`config.mk`:
```
export PLATFORM = ihp-sg13g2
export DESIGN_NAME = cont_seq
export DESIGN_NICKNAME = d
export VERILOG_FILES = /design/src/rtl/sap1_pkg.sv /design/src/rtl/ring_counter6.sv /design/src/rtl/cont_seq.sv
export SDC_FILE = /design/constraint.sdc
export NUM_CORES = 1
export LEC_CHECK = 0
export BUFFER_PORTS_ARGS = -buffer_cell sg13g2_buf_1
export CAP_MARGIN = 30
export CORE_AREA = 20 20 83 86
export DETAILED_ROUTE_END_ITERATION = 16
export DIE_AREA = 0 0 103 106
export PLACE_DENSITY_LB_ADDON = 0.08
export SLEW_MARGIN = 20
export SYNTH_ARGS = -nofsm -noshare
export SYNTH_HDL_FRONTEND = slang
export SYNTH_SLANG_ARGS = --single-unit
```
`constraint.sdc`:
```
create_clock -name CLK -period 1.31 [get_ports CLK]
set_clock_uncertainty 0.1 [all_clocks]
set_input_delay 0.3275 -clock CLK [delete_from_list [all_inputs] [get_ports CLK]]
set_output_delay 0.3275 -clock CLK [all_outputs]
set_load 0.05 [all_outputs]
```
`src/rtl/sap1_pkg.sv`:
```
// sap1_pkg: SAP-1 opcodes, control-word bit indices and named control words.
package sap1_pkg;
  localparam logic [3:0] OP_LDA = 4'b0000;
  localparam logic [3:0] OP_ADD = 4'b0001;
  localparam logic [3:0] OP_SUB = 4'b0010;
  localparam logic [3:0] OP_OUT = 4'b1110;
  localparam logic [3:0] OP_HLT = 4'b1111;
  localparam int CP     = 11;
  localparam int EP     = 10;
  localparam int LM_BAR = 9;
  localparam int CE_BAR = 8;
  localparam int LL_BAR = 7;
  localparam int EI_BAR = 6;
  localparam int LA_BAR = 5;
  localparam int EA     = 4;
  localparam int SU     = 3;
  localparam int EU     = 2;
  localparam int LB_BAR = 1;
  localparam int LO_BAR = 0;
  // Each word is the idle word with its asserted signals flipped.
  localparam logic [11:0] CW_IDLE   = 12'h3E3;
  localparam logic [11:0] CW_T1     = CW_IDLE ^ (12'h1 << EP) ^ (12'h1 << LM_BAR);
  localparam logic [11:0] CW_T2     = CW_IDLE ^ (12'h1 << CP);
  localparam logic [11:0] CW_T3     = CW_IDLE ^ (12'h1 << CE_BAR) ^ (12'h1 << LL_BAR);
  localparam logic [11:0] CW_MEM_T4 = CW_IDLE ^ (12'h1 << LM_BAR) ^ (12'h1 << EI_BAR);
  localparam logic [11:0] CW_LDA_T5 = CW_IDLE ^ (12'h1 << CE_BAR) ^ (12'h1 << LA_BAR);
  localparam logic [11:0] CW_ALU_T5 = CW_IDLE ^ (12'h1 << CE_BAR) ^ (12'h1 << LB_BAR);
  localparam logic [11:0] CW_ADD_T6 = CW_IDLE ^ (12'h1 << LA_BAR) ^ (12'h1 << EU);
  localparam logic [11:0] CW_SUB_T6 = CW_ADD_T6 ^ (12'h1 << SU);
  localparam logic [11:0] CW_OUT_T4 = CW_IDLE ^ (12'h1 << EA) ^ (12'h1 << LO_BAR);
  function automatic logic is_onehot6(input logic [5:0] v);
    return (v != 6'd0) && ((v & (v - 6'd1)) == 6'd0);
  endfunction
endpackage

```
`src/rtl/ring_counter6.sv`:
```
// ring_counter6: one-hot 6-state ring, async clear to T1, hold, and recovery to T1.
module ring_counter6
  import sap1_pkg::*;
(
  input  logic       i_clk,
  input  logic       i_clr_bar,
  input  logic       i_hold,
  output logic [5:0] o_t
);
  logic [5:0] r_t;
  always_ff @(posedge i_clk or negedge i_clr_bar) begin
    if (!i_clr_bar) r_t <= 6'b000001;
    else if (!is_onehot6(r_t)) r_t <= 6'b000001;
    else if (!i_hold) r_t <= {r_t[4:0], r_t[5]};
  end
  assign o_t = r_t;
endmodule

```
`src/rtl/cont_seq.sv`:
```
// cont_seq: SAP-1 controller-sequencer; ring-counter timing, opcode decode, halt latch.
module cont_seq
  import sap1_pkg::*;
(
  input  logic        CLK,
  input  logic        CLR_BAR,
  input  logic [3:0]  OPCODE,
  output logic [11:0] CONT_SIGNAL,
  output logic [5:0]  T_STATE,
  output logic        HLT
);
  logic        r_hlt;
  logic        w_hlt_t4;
  logic [11:0] w_cw;
  assign w_hlt_t4 = T_STATE[3] && (OPCODE == OP_HLT);
  ring_counter6 u_ring (
    .i_clk    (CLK),
    .i_clr_bar(CLR_BAR),
    .i_hold   (r_hlt | w_hlt_t4),
    .o_t      (T_STATE)
  );
  always_ff @(posedge CLK or negedge CLR_BAR) begin
    if (!CLR_BAR) r_hlt <= 1'b0;
    else if (w_hlt_t4) r_hlt <= 1'b1;
  end
  always_comb begin
    w_cw = CW_IDLE;
    if (T_STATE[0]) w_cw = CW_T1;
    else if (T_STATE[1]) w_cw = CW_T2;
    else if (T_STATE[2]) w_cw = CW_T3;
    else if (T_STATE[3])
      w_cw = (OPCODE == OP_LDA || OPCODE == OP_ADD || OPCODE == OP_SUB) ? CW_MEM_T4 :
             (OPCODE == OP_OUT) ? CW_OUT_T4 : CW_IDLE;
    else if (T_STATE[4])
      w_cw = (OPCODE == OP_LDA) ? CW_LDA_T5 :
             (OPCODE == OP_ADD || OPCODE == OP_SUB) ? CW_ALU_T5 : CW_IDLE;
    else if (T_STATE[5])
      w_cw = (OPCODE == OP_ADD) ? CW_ADD_T6 : (OPCODE == OP_SUB) ? CW_SUB_T6 : CW_IDLE;
  end
  assign CONT_SIGNAL = (!CLR_BAR || r_hlt) ? CW_IDLE : w_cw;
  assign HLT = r_hlt;
endmodule

```
== After elaboration in Yosys (flattened, before gate mapping) ==
Cells that the tools add are included.

* Register bits: 7
* Latch bits: 0
* Bits in writable memories: 0
* ROM bits: 0
* Input bits: 6
* Output and inout bits: 19
* Logic and storage cells: 35
* Memories: 0

* Add/subtract/negate cells: 1
* Multipliers: 0
* Divide/modulo/power cells: 0
* Magnitude comparators: 0
* Equality and inequality tests: 5
* Shift-type cells: 0
* Multiplexer cells: 15
* Bitwise operators: 2
* Reduce and logical (&&, ||, !) cells: 10

{| class="wikitable"
|+ Operators with widths
! operator !! count
|-
| two-way mux 12 bit || 3
|-
| two-way mux 10 bit || 3
|-
| two-way mux 6 bit || 5
|-
| two-way mux 9 bit || 3
|-
| == test 4 bit, second input constant || 2
|-
| AND 6 bit || 1
|-
| logical NOT 6 bit || 1
|-
| nonzero test 6 bit || 1
|-
| subtractor 6 x 1 -> 6 bit, second input constant || 1
|-
| two-way mux 5 bit || 1
|-
| == test 4 x 1 -> 1 bit, second input constant || 1
|-
| == test 4 x 2 -> 1 bit, second input constant || 1
|-
| logical NOT 4 bit || 1
|-
| logical OR 1 bit || 4
|-
| logical AND 1 bit || 2
|-
| inequality test 2 bit, second input constant || 1
|-
| logical NOT 1 bit || 1
|-
| bitwise OR 1 bit || 1
|}

== Depth between registers and ports, before layout ==
* Depth in word-level cells: 10
* Mapped depth: 6
* Depth with buffers taken out: 5

== Cells and area by module ==
A second synthesis with hierarchy kept.

* Cell total of the unflattened synthesis: 79
* Area, all modules: 1032.4 sq um

{| class="wikitable"
|+ Modules (own cells, without submodules)
! module !! times used !! cells an instance !! area an instance (sq um) !! seq. area each (sq um)
|-
| ring_counter6 || 1 || 43 || 640.5 || 293.9
|-
| cont_seq || 1 || 36 || 391.9 || 49.0
|}

== Worst setup path before layout ==
No wires, ideal clock.

* Path type: input to output
* From: input CLR_BAR
* To: output CONT_SIGNAL[0]
* Arrival time: 1.758 ns
* Required time: 0.882 ns
* Setup slack: -0.876 ns
* Cell stages on the path: 4
* Buffers on the path: 0
* Cell sequence: nor2b_1 > nand2_1 > nor4_1 > inv_1

* Longest elaborated chain between the ends: 3

{| class="wikitable"
|+ Ends and longest elaborated chain
! element !! RTL line !! RTL
|-
| from (decl) || cont_seq.sv:6 || <nowiki>input logic CLR_BAR,</nowiki>
|-
| logical NOT 1 bit || cont_seq.sv:40 || <nowiki>assign CONT_SIGNAL = (!CLR_BAR || r_hlt) ? CW_IDLE : w_cw;</nowiki>
|-
| logical OR 1 bit || cont_seq.sv:40 ||
|-
| two-way mux 12 bit || cont_seq.sv:40 ||
|-
| to (decl) || cont_seq.sv:8 || <nowiki>output logic [11:0] CONT_SIGNAL,</nowiki>
|}

Every way passes these cells.

== Worst setup path in the final report ==
* From: register u_ring.r_t[2] (netlist: u_ring.o_t[2])
* To: output CONT_SIGNAL[3]

* Longest elaborated chain between the ends: 4

{| class="wikitable"
|+ Ends and longest elaborated chain
! element !! RTL line !! RTL
|-
| from (decl) || ring_counter6.sv:10 || <nowiki>logic [5:0] r_t;</nowiki>
|-
| from (signal assigned) || ring_counter6.sv:14 || <nowiki>else if (!i_hold) r_t <= {r_t[4:0], r_t[5]};</nowiki>
|-
| two-way mux 10 bit || cont_seq.sv:30 || <nowiki>else if (T_STATE[2]) w_cw = CW_T3;</nowiki>
|-
| two-way mux 12 bit || cont_seq.sv:29 || <nowiki>else if (T_STATE[1]) w_cw = CW_T2;</nowiki>
|-
| two-way mux 12 bit || cont_seq.sv:28 || <nowiki>if (T_STATE[0]) w_cw = CW_T1;</nowiki>
|-
| two-way mux 12 bit || cont_seq.sv:40 ||
|}

Every way passes these cells.

==> report_table.html <==
<table>
<tr><th>Metric</th><th>Value</th></tr>
<tr><th colspan="2">Status</th></tr>
<tr><td>Outcome</td><td>complete, but fails checks</td></tr>
<tr><td>Violations in the final reports</td><td>negative setup slack</td></tr>
<tr><th colspan="2">Setup path</th></tr>
<tr><td>FF-to-FF path depth</td><td>6</td></tr>
<tr><td>Critical path class</td><td>reg -&gt; out</td></tr>
<tr><td>Flop-to-flop setup slack</td><td>0.15 ns</td></tr>
<tr><td>Required time of the critical path</td><td>0.88 ns</td></tr>
<tr><td>Worst R2R Start</td><td>u_ring.o_t[2]$_DFFE_PN0P_</td></tr>
<tr><td>Nature of the critical path startpoint</td><td>register</td></tr>
<tr><td>Launching instance or port of the critical path</td><td>u_ring.o_t[2]$_DFFE_PN0P_</td></tr>
<tr><td>End point of the critical path</td><td>CONT_SIGNAL[3]</td></tr>
<tr><td>Critical path peak fanout</td><td>3</td></tr>
<tr><td>Capture point of the worst reg-to-reg path</td><td>u_ring.o_t[0]$_DFFE_PN1P_</td></tr>
<tr><td>Critical Path Sink Type</td><td>output pin</td></tr>
<tr><td>Arrival time worst endpoint</td><td>0.98 ns</td></tr>
<tr><th colspan="2">Route</th></tr>
<tr><td>DR iter-0 viols</td><td>33</td></tr>
<tr><td>Remaining antenna violation count</td><td>0</td></tr>
<tr><td>Vias per Instance</td><td>5.504</td></tr>
<tr><td>DRC violation count after routing</td><td>0</td></tr>
<tr><td>Mean routed wirelength per cell</td><td>23.23 um</td></tr>
<tr><td>DRT Pass-1 Iters</td><td>4</td></tr>
<tr><td>DR vias</td><td>699</td></tr>
<tr><td>Detailed Route WL</td><td>2.950 mm</td></tr>
<tr><th colspan="2">STA</th></tr>
<tr><td>Worst slew margin</td><td>88.00%</td></tr>
<tr><td>Final min period</td><td>1.411 ns</td></tr>
<tr><td>Number of max-fanout violations in the final report</td><td>0</td></tr>
<tr><td>Share of the clock period used by the worst path</td><td>107.7%</td></tr>
<tr><td>Setup slack of the critical path after layout</td><td>-0.1010 ns</td></tr>
<tr><td>F_max</td><td>0.7087 GHz</td></tr>
<tr><td>Hold Vio Cnt, Final</td><td>0</td></tr>
<tr><td>Transition time at the pin with the least slew margin</td><td>0.3008 ns</td></tr>
<tr><td>RSZ-0062 raised after global routing</td><td>true</td></tr>
<tr><td>Total of endpoints with negative setup slack in the final report</td><td>10</td></tr>
<tr><td>Max Transition Viols Final</td><td>0</td></tr>
<tr><th colspan="2">Final layout</th></tr>
<tr><td>Area added between synthesis and finish</td><td>76.11%</td></tr>
<tr><td>Number of inserted filler cells in the final layout</td><td>234</td></tr>
<tr><td>Final std cells w/o fill</td><td>127</td></tr>
<tr><td>Top library cells by usage in the layout, fill and taps aside</td><td>buf_1 (36), buf_8 (14), nand2_1 (10)</td></tr>
<tr><td>Share of final-layout standard cells stronger than drive strength 1</td><td>37.01%</td></tr>
<tr><td>Multi-input logic area</td><td>658.6 um2</td></tr>
<tr><td>Ant. Diodes</td><td>0</td></tr>
<tr><td>Area occupied by registers</td><td>355.6 um2</td></tr>
<tr><td>Most common cell after layout, fill and taps aside</td><td>buf_1</td></tr>
<tr><td>Final #Nets</td><td>134</td></tr>
<tr><th colspan="2">Global routing</th></tr>
<tr><td>Maximum number of pins on one net before global-route repair</td><td>8</td></tr>
<tr><td>Total global routing overflow</td><td>0</td></tr>
<tr><td>Metal4 routing resource usage after global routing</td><td>0%</td></tr>
<tr><td>Most used routing layer in global routing</td><td>Metal2</td></tr>
<tr><td>Wire length of the first global-routing pass</td><td>4.579 mm</td></tr>
<tr><td>Global routing usage on Metal3</td><td>6.649%</td></tr>
<tr><td>Global-route total usage across every layer</td><td>3.863%</td></tr>
<tr><td>GR Util Metal2</td><td>9.149%</td></tr>
<tr><td>Vias in the first global route</td><td>718</td></tr>
<tr><td>Number of antenna violations at the first check in global routing</td><td>0</td></tr>
<tr><th colspan="2">Yosys</th></tr>
<tr><td>Post-synthesis instance total</td><td>72</td></tr>
<tr><td>Seq/Total Area, Yosys</td><td>35.01%</td></tr>
<tr><td>Post-Synthesis Net Count</td><td>78</td></tr>
<tr><td>Yosys top cell by area</td><td>dfrbpq_1</td></tr>
<tr><td>Post-synthesis instance area</td><td>979.8 um2</td></tr>
<tr><td>Synthesis-stage register bit count</td><td>7</td></tr>
<tr><td>Primary flip-flop cell chosen by synthesis mapping</td><td>dfrbpq_1</td></tr>
<tr><td>Portion of synthesized cell area occupied by the leading cell type</td><td>35.01%</td></tr>
<tr><td>Distinct cell type count of the synthesized netlist</td><td>24</td></tr>
<tr><td>Average cell area after synthesis</td><td>13.61 um2</td></tr>
<tr><td>Main area contributors after synthesis</td><td>dfrbpq_1 (35%), nand2_1 (9.6%), a22oi_1 (5.5%), nor2_1 (5.2%), nand2b_1 (4.6%)</td></tr>
<tr><td>Warnings, synthesis</td><td>1</td></tr>
<tr><th colspan="2">Clocking</th></tr>
<tr><td>H-Tree Depth</td><td>1</td></tr>
<tr><td>Clk slew on worst S/H paths</td><td>0.05 ns</td></tr>
<tr><td>Source-to-sink clock delay at the later pin of the worst-skew pair</td><td>0.15 ns</td></tr>
<tr><td>Sinks on the clock net</td><td>7</td></tr>
<tr><td>CTS Buffer Depth</td><td>2</td></tr>
<tr><td>CTS Root Buffer Type</td><td>buf_2</td></tr>
<tr><td>CTS Buf Count</td><td>3</td></tr>
<tr><td>CTS tree</td><td>built</td></tr>
<tr><th colspan="2">Floorplan</th></tr>
<tr><td>Effective utilization at floorplan</td><td>25.96%</td></tr>
<tr><td>Core area</td><td>3774 um2</td></tr>
<tr><td>Tap Cells</td><td>0</td></tr>
<tr><td>DIE HEIGHT</td><td>106 um</td></tr>
<tr><td>Boundary Pins</td><td>25</td></tr>
<tr><td>Total die area</td><td>10920 um2</td></tr>
<tr><td>Die width</td><td>103 um</td></tr>
<tr><td>Number of rows created at floorplan</td><td>16</td></tr>
<tr><th colspan="2">Power and ir drop</th></tr>
<tr><td>Power density relative to cell area</td><td>824.4 nW/um2</td></tr>
<tr><td>Overall power after layout</td><td>1.423 mW</td></tr>
<tr><td>Maximum ir drop on the vdd rail</td><td>0.007034 V</td></tr>
<tr><td>P_leak</td><td>140.7 nW</td></tr>
<tr><th colspan="2">Worst hold path</th></tr>
<tr><td>Worst hold path type</td><td>reg -&gt; reg</td></tr>
<tr><th colspan="2">Place</th></tr>
<tr><td>Detailed-placement wirelength estimate</td><td>2.396 mm</td></tr>
<tr><td>Last weighted congestion value of the routability-driven placer</td><td>0.5075</td></tr>
<tr><td>Placed cell count</td><td>121</td></tr>
<tr><td>IO Port Bufs</td><td>24</td></tr>
<tr><td>Worst Setup Slack post-DPL</td><td>-0.1508 ns</td></tr>
<tr><th colspan="2">Flow run</th></tr>
<tr><td># Max-Cap Violations</td><td>0</td></tr>
</table>
==> critical path: stages, from the launching register on <==
cell,delay (ns)
dfrbpq_2,0.19
or2_1,0.13
buf_8,0.09
or3_2,0.18
nor3_2,0.12
buf_8,0.12
==> flip-flops by register name, summed over array words and instances (netlist names) <==
register,count
HLT,1
u_ring.o_t,6
==> routing by layer <==
| layer | wire length, um | up-vias |
|---|---|---|
| Metal1 | - | 370 |
| Metal2 | 1549 | 313 |
| Metal3 | 1336 | 16 |
| Metal4 | 63 | 0 |
| Metal5 | 0 | - |
==> power by group <==
part           switching [mW]  total, mW  internal [mW]
sequential             0.0432      0.455          0.412
clock                  0.0489     0.0965         0.0475
combinational           0.526      0.871          0.345
==> how the worst min path moves through the flow <==
| stage | start | endpoint | slack, ns | depth (start not counted) |
|---|---|---|---|---|
| 2_1_floorplan | u_ring.o_t[0]$_DFFE_PN1P_ | u_ring.o_t[0]$_DFFE_PN1P_ | 0.28 | 2 |
| 3_3_place_gp | u_ring.o_t[0]$_DFFE_PN1P_ | u_ring.o_t[1]$_DFFE_PN0P_ | 0.30 | 3 |
| 3_5_place_dp | u_ring.o_t[0]$_DFFE_PN1P_ | u_ring.o_t[1]$_DFFE_PN0P_ | 0.31 | 3 |
| 4_1_cts | u_ring.o_t[0]$_DFFE_PN1P_ | u_ring.o_t[1]$_DFFE_PN0P_ | 0.33 | 3 |
| 5_1_grt | u_ring.o_t[0]$_DFFE_PN1P_ | u_ring.o_t[1]$_DFFE_PN0P_ | 0.30 | 3 |
| 6_report | u_ring.o_t[0]$_DFFE_PN1P_ | u_ring.o_t[1]$_DFFE_PN0P_ | 0.29 | 3 |
==> synthesized netlist by cell type, types with 2 or more instances <==
master,count
nand2b_1,5
nor4_1,3
a22oi_1,5
or2_1,2
and3_1,2
nand2_1,13
nor3_1,5
and2_1,2
xnor2_1,2
nor2_1,7
o21ai_1,4
inv_1,3
a21oi_2,2
dfrbpq_1,7
==> logic make-up (layout without fill, tap and decap cells) <==
group	Yosys count	in the layout	synth area share (%)
flops	7	7	35.01
simple gates	45	45	41.49
buf+inv	5	60	5.557
compound gates	13	13	14.98
xor+xnor	2	2	2.964
==> metrics by stage <==
stage               hold WS (ns)  utilization (%)  instance area (um2)  setup TNS, ns
global placement          0.3025            41.78                 1577         -1.036
CTS                       0.3250            45.82                 1729        -0.8682
finish                    0.2861            45.72                 1725        -0.7383
detailed placement        0.3072            41.78                 1577         -1.105
floorplan                 0.2784                -                 1045        -0.5749
global route              0.3029            45.72                 1725         -1.376
==> final cells by class <==
cell class                      instances  area share (%)
Multi-Input combinational cell         60           38.17
Timing Repair Buffer                   53           37.96
Sequential cell                         7           20.61
Clock buffer                            3           1.577
Inverter                                3           1.367
Clock inverter                          1          0.3155
==> repair_timing <==
item                       4_1_cts  5_1_grt
hold buffers                     0        0
pin swaps                        9        7
resized for setup               12        2
hold endpoints to repair         0        0
setup buffers                    3        1
gates cloned                     0        0
setup endpoints to repair       10       11
(Power assumes the default switching activity.)
